$ cat src/rtl/regfile_wb_arbiter.sv
// regfile_wb_arbiter
//   Shares the register file's single write port between NUM_SRC writeback
//   requesters (ALU, load unit, CSR, ...). Requesters are served round-robin,
//   one write per cycle, and the regfile write index/data come from registers.
//   A per-register pending scoreboard flags read-after-write hazards to decode.
//
// Ports
//   clk          clock, all state on posedge
//   reset        synchronous, active-high; drops all in-flight and pending writes
//   src_valid    per-requester write request
//   src_ready    one-hot grant (combinational); write accepted when valid&ready
//   src_idx      dest index of requester i at [i*IDX_W +: IDX_W]
//   src_data     write data of requester i at [i*DATA_W +: DATA_W]
//   idx_write    regfile write index, registered (0 = no write)
//   data_write   regfile write data, registered
//   issue_valid  decode issues an instruction writing issue_rd
//   issue_rd     destination of the issued instruction
//   rs1, rs2     decode source indices
//   hazard       rs1 or rs2 has a write outstanding (combinational)
//   pending_cnt  number of registers currently marked pending (registered)
module regfile_wb_arbiter #(
    parameter int NUM_SRC = 3,
    parameter int IDX_W   = 5,
    parameter int DATA_W  = 32
) (
    input  logic                      clk,
    input  logic                      reset,
    input  logic [NUM_SRC-1:0]        src_valid,
    output logic [NUM_SRC-1:0]        src_ready,
    input  logic [NUM_SRC*IDX_W-1:0]  src_idx,
    input  logic [NUM_SRC*DATA_W-1:0] src_data,
    output logic [IDX_W-1:0]          idx_write,
    output logic [DATA_W-1:0]         data_write,
    input  logic                      issue_valid,
    input  logic [IDX_W-1:0]          issue_rd,
    input  logic [IDX_W-1:0]          rs1,
    input  logic [IDX_W-1:0]          rs2,
    output logic                      hazard,
    output logic [IDX_W:0]            pending_cnt
);

    localparam int PTR_W = (NUM_SRC > 1) ? $clog2(NUM_SRC) : 1;
    localparam int NREG  = 1 << IDX_W;
    localparam logic [PTR_W:0]   NSRC = (PTR_W+1)'(NUM_SRC);
    localparam logic [PTR_W-1:0] LAST = PTR_W'(NUM_SRC - 1);

    logic [PTR_W-1:0]  r_rr_ptr;
    logic [IDX_W-1:0]  r_idx_p1;
    logic [DATA_W-1:0] r_data_p1;
    logic [NREG-1:0]   r_pending;
    logic [IDX_W:0]    r_cnt;

    logic              w_found;
    logic [PTR_W-1:0]  w_gidx;
    logic [PTR_W:0]    w_sum;
    logic [IDX_W-1:0]  w_sel_idx;
    logic [DATA_W-1:0] w_sel_data;
    logic [PTR_W-1:0]  w_ptr_next;
    logic [NREG-1:0]   w_pend_next;
    logic [IDX_W:0]    w_cnt_next;

    // Stage p0: round-robin search starting at r_rr_ptr, wrapping modulo NUM_SRC.
    always_comb begin
        w_found = 1'b0;
        w_gidx  = '0;
        w_sum   = '0;
        for (int k = 0; k < NUM_SRC; k++) begin
            w_sum = {1'b0, r_rr_ptr} + (PTR_W+1)'(k);
            if (w_sum >= NSRC) begin
                w_sum = w_sum - NSRC;
            end
            if (!w_found && src_valid[w_sum[PTR_W-1:0]]) begin
                w_found = 1'b1;
                w_gidx  = w_sum[PTR_W-1:0];
            end
        end
        // No grant while in reset, so nothing is accepted that would be dropped.
        if (reset) begin
            w_found = 1'b0;
        end
    end

    always_comb begin
        src_ready  = '0;
        w_sel_idx  = '0;
        w_sel_data = '0;
        for (int i = 0; i < NUM_SRC; i++) begin
            if (w_found && (w_gidx == PTR_W'(i))) begin
                src_ready[i] = 1'b1;
                w_sel_idx    = src_idx[i*IDX_W +: IDX_W];
                w_sel_data   = src_data[i*DATA_W +: DATA_W];
            end
        end
    end

    assign w_ptr_next = (w_gidx == LAST) ? '0 : w_gidx + 1'b1;

    // Scoreboard: clear on the edge the regfile captures r_idx_p1; a same-index
    // issue on that edge wins because it represents a newer outstanding write.
    always_comb begin
        w_pend_next = r_pending;
        if (r_idx_p1 != '0) begin
            w_pend_next[r_idx_p1] = 1'b0;
        end
        if (issue_valid && (issue_rd != '0)) begin
            w_pend_next[issue_rd] = 1'b1;
        end
    end

    always_comb begin
        w_cnt_next = '0;
        for (int r = 0; r < NREG; r++) begin
            w_cnt_next = w_cnt_next + (IDX_W+1)'(w_pend_next[r]);
        end
    end

    // Stage p1: registered regfile write port, pointer and scoreboard.
    always_ff @(posedge clk) begin
        if (reset) begin
            r_rr_ptr  <= '0;
            r_idx_p1  <= '0;
            r_data_p1 <= '0;
            r_pending <= '0;
            r_cnt     <= '0;
        end else begin
            if (w_found) begin
                r_rr_ptr  <= w_ptr_next;
                r_idx_p1  <= w_sel_idx;
                r_data_p1 <= w_sel_data;
            end else begin
                r_idx_p1  <= '0;
                r_data_p1 <= '0;
            end
            r_pending <= w_pend_next;
            r_cnt     <= w_cnt_next;
        end
    end

    assign idx_write   = r_idx_p1;
    assign data_write  = r_data_p1;
    assign pending_cnt = r_cnt;
    // Index 0 never has a pending write, so it never raises a hazard.
    assign hazard = !reset && (((rs1 != '0) && r_pending[rs1]) ||
                               ((rs2 != '0) && r_pending[rs2]));

endmodule

$ cat config.mk
export PLATFORM = asap7
export DESIGN_NAME = regfile_wb_arbiter
export DESIGN_NICKNAME = d
export VERILOG_FILES = /design/src/rtl/regfile_wb_arbiter.sv
export SDC_FILE = /design/constraint.sdc
export NUM_CORES = 1
export LEC_CHECK = 0
export ABC_AREA = 1
export BUFFER_PORTS_ARGS = -buffer_cell BUFx2_ASAP7_75t_R
export CAP_MARGIN = 20
export CORE_UTILIZATION = 28
export CORNER = WC
export DETAILED_ROUTE_END_ITERATION = 6
export PLACE_DENSITY = 0.48
export SYNTH_ARGS = -nofsm -noshare
export SYNTH_HDL_FRONTEND = slang
export SYNTH_SLANG_ARGS = --single-unit
$ cat constraint.sdc
# times in ps, capacitances in fF
create_clock -name clk -period 1044 [get_ports clk]
set_clock_uncertainty 5 [all_clocks]
set_input_delay 156.6 -clock clk [delete_from_list [all_inputs] [get_ports clk]]
set_output_delay 156.6 -clock clk [all_outputs]
set_load 10 [all_outputs]
==> results.json, run 1 <==
{
  "outcome": "finished, violations left",
  "violations": "negative setup slack",
  "drive_gt1_frac": 0.368,
  "ff2ff_setup_slack_ps": -38,
  "yosysTopAreaCellShare": 0.280,
  "maxCapViolations": 0,
  "setup-violations-final": 4,
  "yosysTopAreaCell": "DFFHQNx1",
  "min-delay-start": "src_data[81]",
  "die_y_um": 18.8,
  "placed_area_um2": 98.9,
  "num_vias": 6340,
  "start_kind": "register",
  "clock_sink_count": 76,
  "grt_setup_unrepaired": "yes",
  "synth_area_leaders": "DFFHQNx1 (28%), AOI21x1 (12%), AO21x1 (10%), OAI21x1 (9.7%), NAND2x1 (7.6%)",
  "insertion_delay_ps": 96,
  "path_clk_slew_ps": 44,
  "path_cells": "INVx2 > AND3x1 > AO21x1 > OAI21x1 > FAx1 > INVx1 > FAx1 > INVx1 > FAx1 > INVx1 > FAx1 > INVx1 > FAx1 > INVx1 > FAx1 > NOR2x1 > FAx1 > INVx1 > FAx1 > NOR2x1",
  "worst_path_max_delay_cell": "DFFHQNx1",
  "fmax_mhz": 924,
  "critical_path_peak_fanout": 5,
  "hold_depth": 3,
  "ios": 179,
  "critPathKind": "reg2reg",
  "clk_path_buf_depth": 2,
  "critical_path.max_stage_delay_ps": 117,
  "yosysSeqAreaShare": 0.280,
  "synth-seq-cells": 76,
  "drt_iter0_drc": 98,
  "hold_viol": 0,
  "routed_wl_um": 2130,
  "rr_worst_depth": 20,
  "track_usage": 0.0751,
  "crit_top_cell": "FAx1",
  "dieArea_um2": 354,
  "start_util": 0.282,
  "leakage_nw": 1290,
  "yosys_warnings": 1,
  "worst_r2r_endpoint": "pending_cnt[2]",
  "root_buffer": "BUFx4",
  "multi_input_area_um2": 48.5,
  "via_per_inst": 5.98,
  "die_x_um": 18.8,
  "min_period_ps": 1082,
  "area_growth_syn_to_layout_pct": 28.8,
  "finalWorstSetupSlack_ps": -37.9,
  "grt_pass1_wl_um": 3370,
  "dp_hpwl_um": 1780,
  "grt.overflow.total": 0,
  "tightestPinTransition_ps": 256,
  "ant_nets": 0,
  "io_buffers": 178,
  "period_share": 1.04,
  "min_to": "data_write[17]",
  "firstDrtPassIters": 4,
  "core_area_um2": 281,
  "final_cells": 1061,
  "required_ps": 1113,
  "row_count": 62,
  "netlist_area_um2": 79.2,
  "nNetsFinal": 1088,
  "hold_class": "in2reg",
  "placed_cells": 1031,
  "ys_async_sr_fraction": 0,
  "slew_headroom": 0.198,
  "n_antenna_cell": 0,
  "synth_cell_type_count": 34,
  "worstPathArrival_ps": 1151,
  "synthesis.nets": 843,
  "synth-main-ff-cell": "DFFHQNx1",
  "cts_made_buffers": 9,
  "final_design_area_no_fill_um2": 102,
  "syn_inst": 687,
  "cts_tree": "built",
  "synth.most_common_cell": "INVx1",
  "grt_pass1_vias": 6461,
  "drc": 0,
  "htree_levels": 3,
  "max-vdd-ir-drop_v": 0.000702,
  "synth.avg_cell_area_um2": 0.115,
  "maxSlewViolCount": 0,
  "regToRegStartpoint": "idx_write[4]",
  "place.gp.congestion": 0.591,
  "seq_area_um2": 22.2,
  "end_kind": "register",
  "synthTopCellsByCount": "INVx1 (131), AO21x1 (94), AOI21x1 (83)",
  "power_density_nw_per_um2": 2050,
  "grt_max_degree": 40,
  "post_drt_wl_per_cell_um": 2.01,
  "n_fill_cell": 1514
}
[metal layers]
layer / global-route usage / wire length (µm)
M2: 0.156 / 812
M3: 0.136 / 920
M4: 0.0529 / 301
M5: 0.0260 / 97
M6: 0 / 0
M7: 0 / 0
[area by class of cell]
| class | count | share of cell area |
|---|---|---|
| Sequential cell | 76 | 0.217 |
| Clock inverter | 6 | 0.00529 |
| Clock buffer | 10 | 0.0133 |
| Tap cell | 124 | 0.0354 |
| Inverter | 135 | 0.0611 |
| Timing Repair Buffer | 264 | 0.193 |
| Multi-Input combinational cell | 446 | 0.475 |
[critical path: cells and delay by family, from the launching register on]
| kind | cells | cell delay [ps] |
|---|---|---|
| simple gates | 3 | 116 |
| flops | 1 | 117 |
| compound gates | 2 | 63 |
| fa+ha+maj | 8 | 549 |
| buf+inv | 7 | 209 |
[state kept, by name, summed over array words and instances, names as in the netlist]
name and cells:
idx_write 5, data_write 32, r_rr_ptr 2, pending_cnt 6, r_pending 31
[metrics by stage]
stage | TNS, ps | hold slack [ps] | utilization | setup WS, ps | power, mW
3_5_place_dp | -441 | 115 | 0.352 | -115 | 0.163
3_3_place_gp | -459 | 115 | 0.352 | -115 | 0.163
4_1_cts | -146 | 77.5 | 0.361 | -48.1 | 0.212
5_1_grt | -477 | 74.5 | 0.363 | -122 | 0.218
6_report | -106 | 81.4 | 0.363 | -37.9 | 0.210
2_1_floorplan | -192 | 106 | - | -57.7 | 0.142
[power breakdown]
group,switching [mW],internal [mW]
clock,0.0271,0.0222
sequential,0.00239,0.0749
combinational,0.0526,0.0293
total,0.0820,0.126
[worst max path at each step]
stage / startpoint / to / slack [ps] / cells after the start
floorplan: idx_write[3] / pending_cnt[2] / -58 / 20
global placement: issue_rd[4] / pending_cnt[2] / -115 / 21
detailed placement: issue_rd[4] / pending_cnt[2] / -115 / 21
CTS: idx_write[3] / pending_cnt[2] / -48 / 20
global route: idx_write[1] / pending_cnt[2] / -122 / 21
finish: idx_write[4] / pending_cnt[2] / -38 / 20
[timing repair]
| action | 4_1_cts | 5_1_grt |
|---|---|---|
| cloned | 0 | 0 |
| gates resized for setup | 4 | 3 |
| setup buffers | 8 | 6 |
| pin swaps | 7 | 3 |
| hold buffers | 0 | 0 |
| setup endpoints to repair | 4 | 6 |
[cells by family after synthesis]
kind of cell / count (synthesis) / share of synthesized area
compound gates: 255 / 0.346
xor+xnor: 5 / 0.0101
flops: 76 / 0.280
buf+inv: 165 / 0.114
fa+ha+maj: 25 / 0.0635
simple gates: 161 / 0.187
[cell usage in the layout (no fill, tap or decap), types with 9 or more instances in the layout]
cell      count
AND2x2       32
AND3x1       15
AO21x1       94
AOI21x1      83
BUFx2       250
BUFx3         9
BUFx4         9
DFFHQNx1     76
FAx1         24
INVx1       119
INVx2         9
INVx3        10
NAND2x1      66
NOR2x1       28
OAI21x1      66
Power figures use the tool's default switching activity.
==> inputs of run 2 (changes only) <==
--- a/config.mk
+++ b/config.mk
@@ -11,6 +11,8 @@
 export CORE_UTILIZATION = 28
 export CORNER = WC
 export DETAILED_ROUTE_END_ITERATION = 6
+export GPL_ROUTABILITY_DRIVEN = 0
+export MAX_ROUTING_LAYER = M5
 export PLACE_DENSITY = 0.48
 export SYNTH_ARGS = -nofsm -noshare
 export SYNTH_HDL_FRONTEND = slang
==> results.json, run 2 (synthesis results as in run 1) <==
{
  "critPathKind": "reg2reg",
  "start_util": 0.282,
  "fmax_mhz": 923,
  "cts_made_buffers": 9,
  "slew_headroom": 0.270,
  "min_period_ps": 1084,
  "wl_m2_um": 836,
  "final_common_cell": "BUFx2",
  "dp_hpwl_um": 1790,
  "num_vias": 6426,
  "n_antenna_cell": 0,
  "crit_top_cell": "FAx1",
  "leakage_nw": 1300,
  "post_drt_wl_per_cell_um": 2.02,
  "wl_m3_um": 943,
  "core_area_um2": 281,
  "startpoint": "idx_write[3]",
  "max-vdd-ir-drop_v": 0.000797,
  "rr_worst_depth": 23,
  "dp_slack_ps": -120,
  "worst_r2r_endpoint": "pending_cnt[4]",
  "routed_wl_um": 2140,
  "hold_viol": 0,
  "worstPathArrival_ps": 1152,
  "ff2ff_setup_slack_ps": -40,
  "root_buffer": "BUFx4",
  "placed_area_um2": 98.9,
  "critical_path_peak_fanout": 4,
  "endpoint": "pending_cnt[4]",
  "path_cells": "INVx3 > AND3x2 > AO21x1 > OAI21x1 > FAx1 > INVx1 > FAx1 > INVx1 > FAx1 > INVx1 > FAx1 > INVx1 > FAx1 > INVx1 > FAx1 > NOR2x1 > FAx1 > BUFx3 > MAJx2 > INVx2 > AOI21x1 > OAI21x1 > AOI21x1",
  "clk_path_buf_depth": 2,
  "insertion_delay_ps": 97,
  "grt.overflow.total": 0,
  "maxCapViolations": 0,
  "ios": 179,
  "period_share": 1.04,
  "ctsHoldBuffers": 0,
  "area_growth_syn_to_layout_pct": 29.3,
  "end_kind": "register",
  "via_per_inst": 6.06,
  "dieArea_um2": 354,
  "tightestPinTransition_ps": 234,
  "maxSlewViolCount": 0,
  "grt_pass1_wl_um": 3320,
  "htree_levels": 3,
  "clock_sink_count": 76,
  "row_count": 62,
  "io_buffers": 178,
  "grt_max_degree": 39,
  "path_clk_slew_ps": 43,
  "routed.top_layer": "M5",
  "cts_tree": "built",
  "total_power_mw": 0.223,
  "nNetsFinal": 1087,
  "most-common-layout-cells": "BUFx2 (253), INVx1 (119), AO21x1 (94), AOI21x1 (83), DFFHQNx1 (76)",
  "ant_nets": 0,
  "drive_gt1_frac": 0.366,
  "cp_num_cells": 23,
  "drt_iter0_drc": 150,
  "die_x_um": 18.8,
  "largest_register_ffs": 32,
  "grt_setup_unrepaired": "yes",
  "regToRegStartpoint": "idx_write[3]",
  "outcome": "finished, violations left",
  "critical_path.max_stage_delay_ps": 113,
  "finalWorstSetupSlack_ps": -39.8,
  "drc": 0,
  "required_ps": 1112,
  "setup-violations-final": 4,
  "worst_path_max_delay_cell": "DFFHQNx1",
  "firstDrtPassIters": 4,
  "worst-path-buf-inv": 8,
  "track_usage": 0.0976,
  "start_kind": "register",
  "power_density_nw_per_um2": 2180,
  "final_design_area_no_fill_um2": 102,
  "violations": "negative setup slack",
  "grt_pass1_vias": 6337,
  "hold_class": "in2reg",
  "critPathTopFamily": "adder cells",
  "route.m4.wl_um": 270,
  "die_y_um": 18.8
}
==> run 2: changes by cell type in the layout (fill, tap and decap cells not counted), sizes merged <==
cell / delta
INV: -2
BUF: +1
==> run 2: how the worst min path moves through the flow <==
stage                             from        endpoint  slack (ps)  depth (start not counted)
final                     src_data[92]  data_write[28]          82                          3
after detailed placement   r_rr_ptr[1]     r_rr_ptr[1]         113                          1
after global routing      src_data[88]  data_write[24]          72                          3
after CTS                 src_data[81]  data_write[17]          78                          3
after floorplan            r_rr_ptr[1]     r_rr_ptr[1]         106                          1
after global placement     r_rr_ptr[1]     r_rr_ptr[1]         115                          1
==> run 2: area by class of cell <==
class,instances,area [µm²]
Clock buffer,12,2.23
Clock inverter,4,0.365
Fill cell,1515,179
Inverter,135,6.21
Multi-Input combinational cell,446,48.4
Sequential cell,76,22.2
Tap cell,124,3.62
Timing Repair Buffer,263,19.5
==> run 2: per-stage QoR <==
stage,util,TNS (ps),hold WS [ps],std cells
global placement,0.352,-467,115,1032
floorplan,-,-192,106,687
CTS,0.363,-141,78.1,1053
global route,0.364,-508,72.5,1060
finish,0.364,-127,82.1,1060
detailed placement,0.352,-482,113,1032
==> run 2: routing by layer <==
layer | up-vias | global-route usage
M4 | 88 | 0.0483
M1 | 2644 | -
M2 | 3329 | 0.160
M5 | 0 | 0.0255
M7 | - | -
M6 | 0 | -
M3 | 365 | 0.136
==> run 2: worst reg2reg max path, stage delays in order, from the launching register on <==
cell      delay (ps)
DFFHQNx1         113
INVx3             27
AND3x2            54
AO21x1            37
OAI21x1           25
FAx1              78
INVx1             29
FAx1              78
INVx1             31
FAx1              65
INVx1             27
FAx1              60
INVx1             26
FAx1              60
INVx1             26
FAx1              81
NOR2x1            43
FAx1              47
BUFx3             40
MAJx2             40
INVx2             14
AOI21x1           19
OAI21x1           19
AOI21x1           19
==> run 2: power breakdown <==
| part | internal [mW] | switching, mW | leakage (nW) |
|---|---|---|---|
| clock network | 0.0364 | 0.0272 | 50.6 |
| registers | 0.0749 | 0.00234 | 199 |
| logic | 0.0285 | 0.0524 | 1050 |
==> run 2: repair_timing <==
action | in CTS | in global routing
pin swaps | 6 | 2
setup endpoints to repair | 4 | 6
endpoints found under the hold margin | 0 | 0
setup buffers | 5 | 7
gates resized for setup | 3 | 1
==> inputs of run 3 (changes only) <==
--- a/config.mk
+++ b/config.mk
@@ -8,12 +8,12 @@
 export ABC_AREA = 1
 export BUFFER_PORTS_ARGS = -buffer_cell BUFx2_ASAP7_75t_R
 export CAP_MARGIN = 20
-export CORE_UTILIZATION = 28
+export CORE_UTILIZATION = 40
 export CORNER = WC
 export DETAILED_ROUTE_END_ITERATION = 6
 export GPL_ROUTABILITY_DRIVEN = 0
 export MAX_ROUTING_LAYER = M5
-export PLACE_DENSITY = 0.48
+export PLACE_DENSITY = 0.64
 export SYNTH_ARGS = -nofsm -noshare
 export SYNTH_HDL_FRONTEND = slang
 export SYNTH_SLANG_ARGS = --single-unit
==> results.json, run 3 (synthesis results as in run 1) <==
{
  "worstPathArrival_ps": 1155,
  "final_common_cell": "BUFx2",
  "clk_path_buf_depth": 2,
  "min-delay-start": "src_data[64]",
  "tightestPinTransition_ps": 254,
  "routed_wl_um": 1960,
  "path_cells": "INVx2 > AND3x2 > AO21x1 > OAI21x1 > FAx1 > INVx1 > FAx1 > INVx1 > FAx1 > INVx1 > FAx1 > INVx1 > FAx1 > INVx1 > FAx1 > NOR2x1 > FAx1 > BUFx3 > MAJx2 > INVx2 > AOI21x1 > OAI21x1 > AOI21x1",
  "period_share": 1.04,
  "hold_class": "in2reg",
  "hold_viol": 0,
  "m2_usage": 0.202,
  "end_kind": "register",
  "switching_share": 0.382,
  "fin_util": 0.517,
  "p_seq_frac": 0.377,
  "regToRegStartpoint": "idx_write[4]",
  "grt_pass1_wl_um": 3120,
  "firstDrtPassIters": 3,
  "final_cells": 1026,
  "worst-path-buf-inv": 8,
  "placed_cells": 997,
  "worst_r2r_endpoint": "pending_cnt[4]",
  "critical_path.max_stage_delay_ps": 108,
  "hold_depth": 3,
  "track_usage": 0.123,
  "drive_gt1_frac": 0.359,
  "post_drt_wl_per_cell_um": 1.91,
  "crit_top_cell": "FAx1",
  "most-common-layout-cells": "BUFx2 (243), INVx1 (119), AO21x1 (94), AOI21x1 (83), DFFHQNx1 (76)",
  "dp_hpwl_um": 1630,
  "outcome": "finished, violations left",
  "critical_path_peak_fanout": 5,
  "setup-violations-final": 4,
  "max-vdd-ir-drop_v": 0.000625,
  "m3_usage": 0.173,
  "row_count": 51,
  "violations": "negative setup slack",
  "worst_path_max_delay_cell": "DFFHQNx1",
  "maxCapViolations": 0,
  "dieArea_um2": 258,
  "clockPowerShare": 0.223,
  "n_antenna_cell": 0,
  "slew_headroom": 0.206,
  "ant_nets": 0,
  "insertion_delay_ps": 96,
  "htree_levels": 3,
  "min_period_ps": 1090,
  "ctsHoldBuffers": 0,
  "via_per_inst": 6.27,
  "total_power_mw": 0.205,
  "cts_tree": "built",
  "min_to": "data_write[0]",
  "start_kind": "register",
  "leakage_nw": 1250,
  "power_density_nw_per_um2": 2050,
  "grt.overflow.total": 0,
  "nNetsFinal": 1075,
  "dp_slack_ps": -118,
  "core_area_um2": 193,
  "start_util": 0.410,
  "io_buffers": 178,
  "cts_made_buffers": 9,
  "maxSlewViolCount": 0,
  "groute.layer.m4.usage": 0.0630,
  "clock_sink_count": 76,
  "drc": 0,
  "finalWorstSetupSlack_ps": -46.1,
  "busiest_layer": "M2",
  "final_design_area_no_fill_um2": 100,
  "root_buffer": "BUFx4",
  "largest_register_ffs": 32,
  "ff2ff_setup_slack_ps": -46,
  "fmax_mhz": 917,
  "grt_pass1_vias": 6369,
  "placed_area_um2": 97.2,
  "required_ps": 1109,
  "grt_setup_unrepaired": "yes",
  "critPathTopFamily": "adder cells",
  "die_x_um": 16.1,
  "grt_max_degree": 38,
  "comb_power_share": 0.399,
  "power.internal_mw": 0.126,
  "area_growth_syn_to_layout_pct": 26.3,
  "ios": 179,
  "num_vias": 6437,
  "critPathKind": "reg2reg",
  "rr_worst_depth": 23,
  "switching_power_mw": 0.0785,
  "die_y_um": 16.1,
  "drt_iter0_drc": 120,
  "path_clk_slew_ps": 39
}
run 3: layout make-up:
class	instances	area [µm²]
timing repair buffer	251	18.5
clock buffer	14	1.59
tap	102	2.97
clock inverter	2	0.175
sequential	76	22.2
inverter	135	6.23
fill	1132	93.3
multi-input combinational	446	48.4
run 3: per-layer routing:
metal	vias to the layer above	wire [µm]
M4	80	293
M5	0	77
M6	0	0
M2	3347	715
M3	390	876
M7	-	0
M1	2620	-
run 3: how the worst max path moves through the flow:
stage | start | cells past startpoint | slack, ps | endpoint
2_1_floorplan | idx_write[3] | 20 | -58 | pending_cnt[2]
3_3_place_gp | issue_rd[1] | 21 | -110 | pending_cnt[2]
3_5_place_dp | issue_rd[0] | 22 | -118 | pending_cnt[2]
4_1_cts | idx_write[1] | 21 | -43 | pending_cnt[2]
5_1_grt | idx_write[1] | 23 | -114 | pending_cnt[4]
6_report | idx_write[4] | 23 | -46 | pending_cnt[4]
run 3: timing repair:
action | CTS | global route
gates resized for setup | 3 | 2
endpoints found under the setup margin | 4 | 5
setup buffers | 5 | 8
pin swaps | 3 | 3
run 3: per-stage QoR:
| step | hold WS, ps | setup TNS [ps] |
|---|---|---|
| floorplan | 106 | -192 |
| global placement | 114 | -434 |
| detailed placement | 114 | -469 |
| CTS | 82.5 | -131 |
| global route | 78.4 | -446 |
| finish | 85.0 | -149 |
run 3: power groups by stage:
| stage | Clock, mW | Combinational, mW | Sequential (mW) |
|---|---|---|---|
| after floorplan | 0 | 0.0619 | 0.0802 |
| final | 0.0459 | 0.0819 | 0.0775 |
| after global routing | 0.0485 | 0.0858 | 0.0777 |
| after CTS | 0.0465 | 0.0821 | 0.0775 |
| after global placement | 0 | 0.0814 | 0.0803 |
| after detailed placement | 0 | 0.0816 | 0.0803 |
run 3: worst min-delay path, delay by kind of cell:
kind                   cells  cell delay [ps]
AOI/OAI and AO/OA          2               30
buffers and inverters      1               24
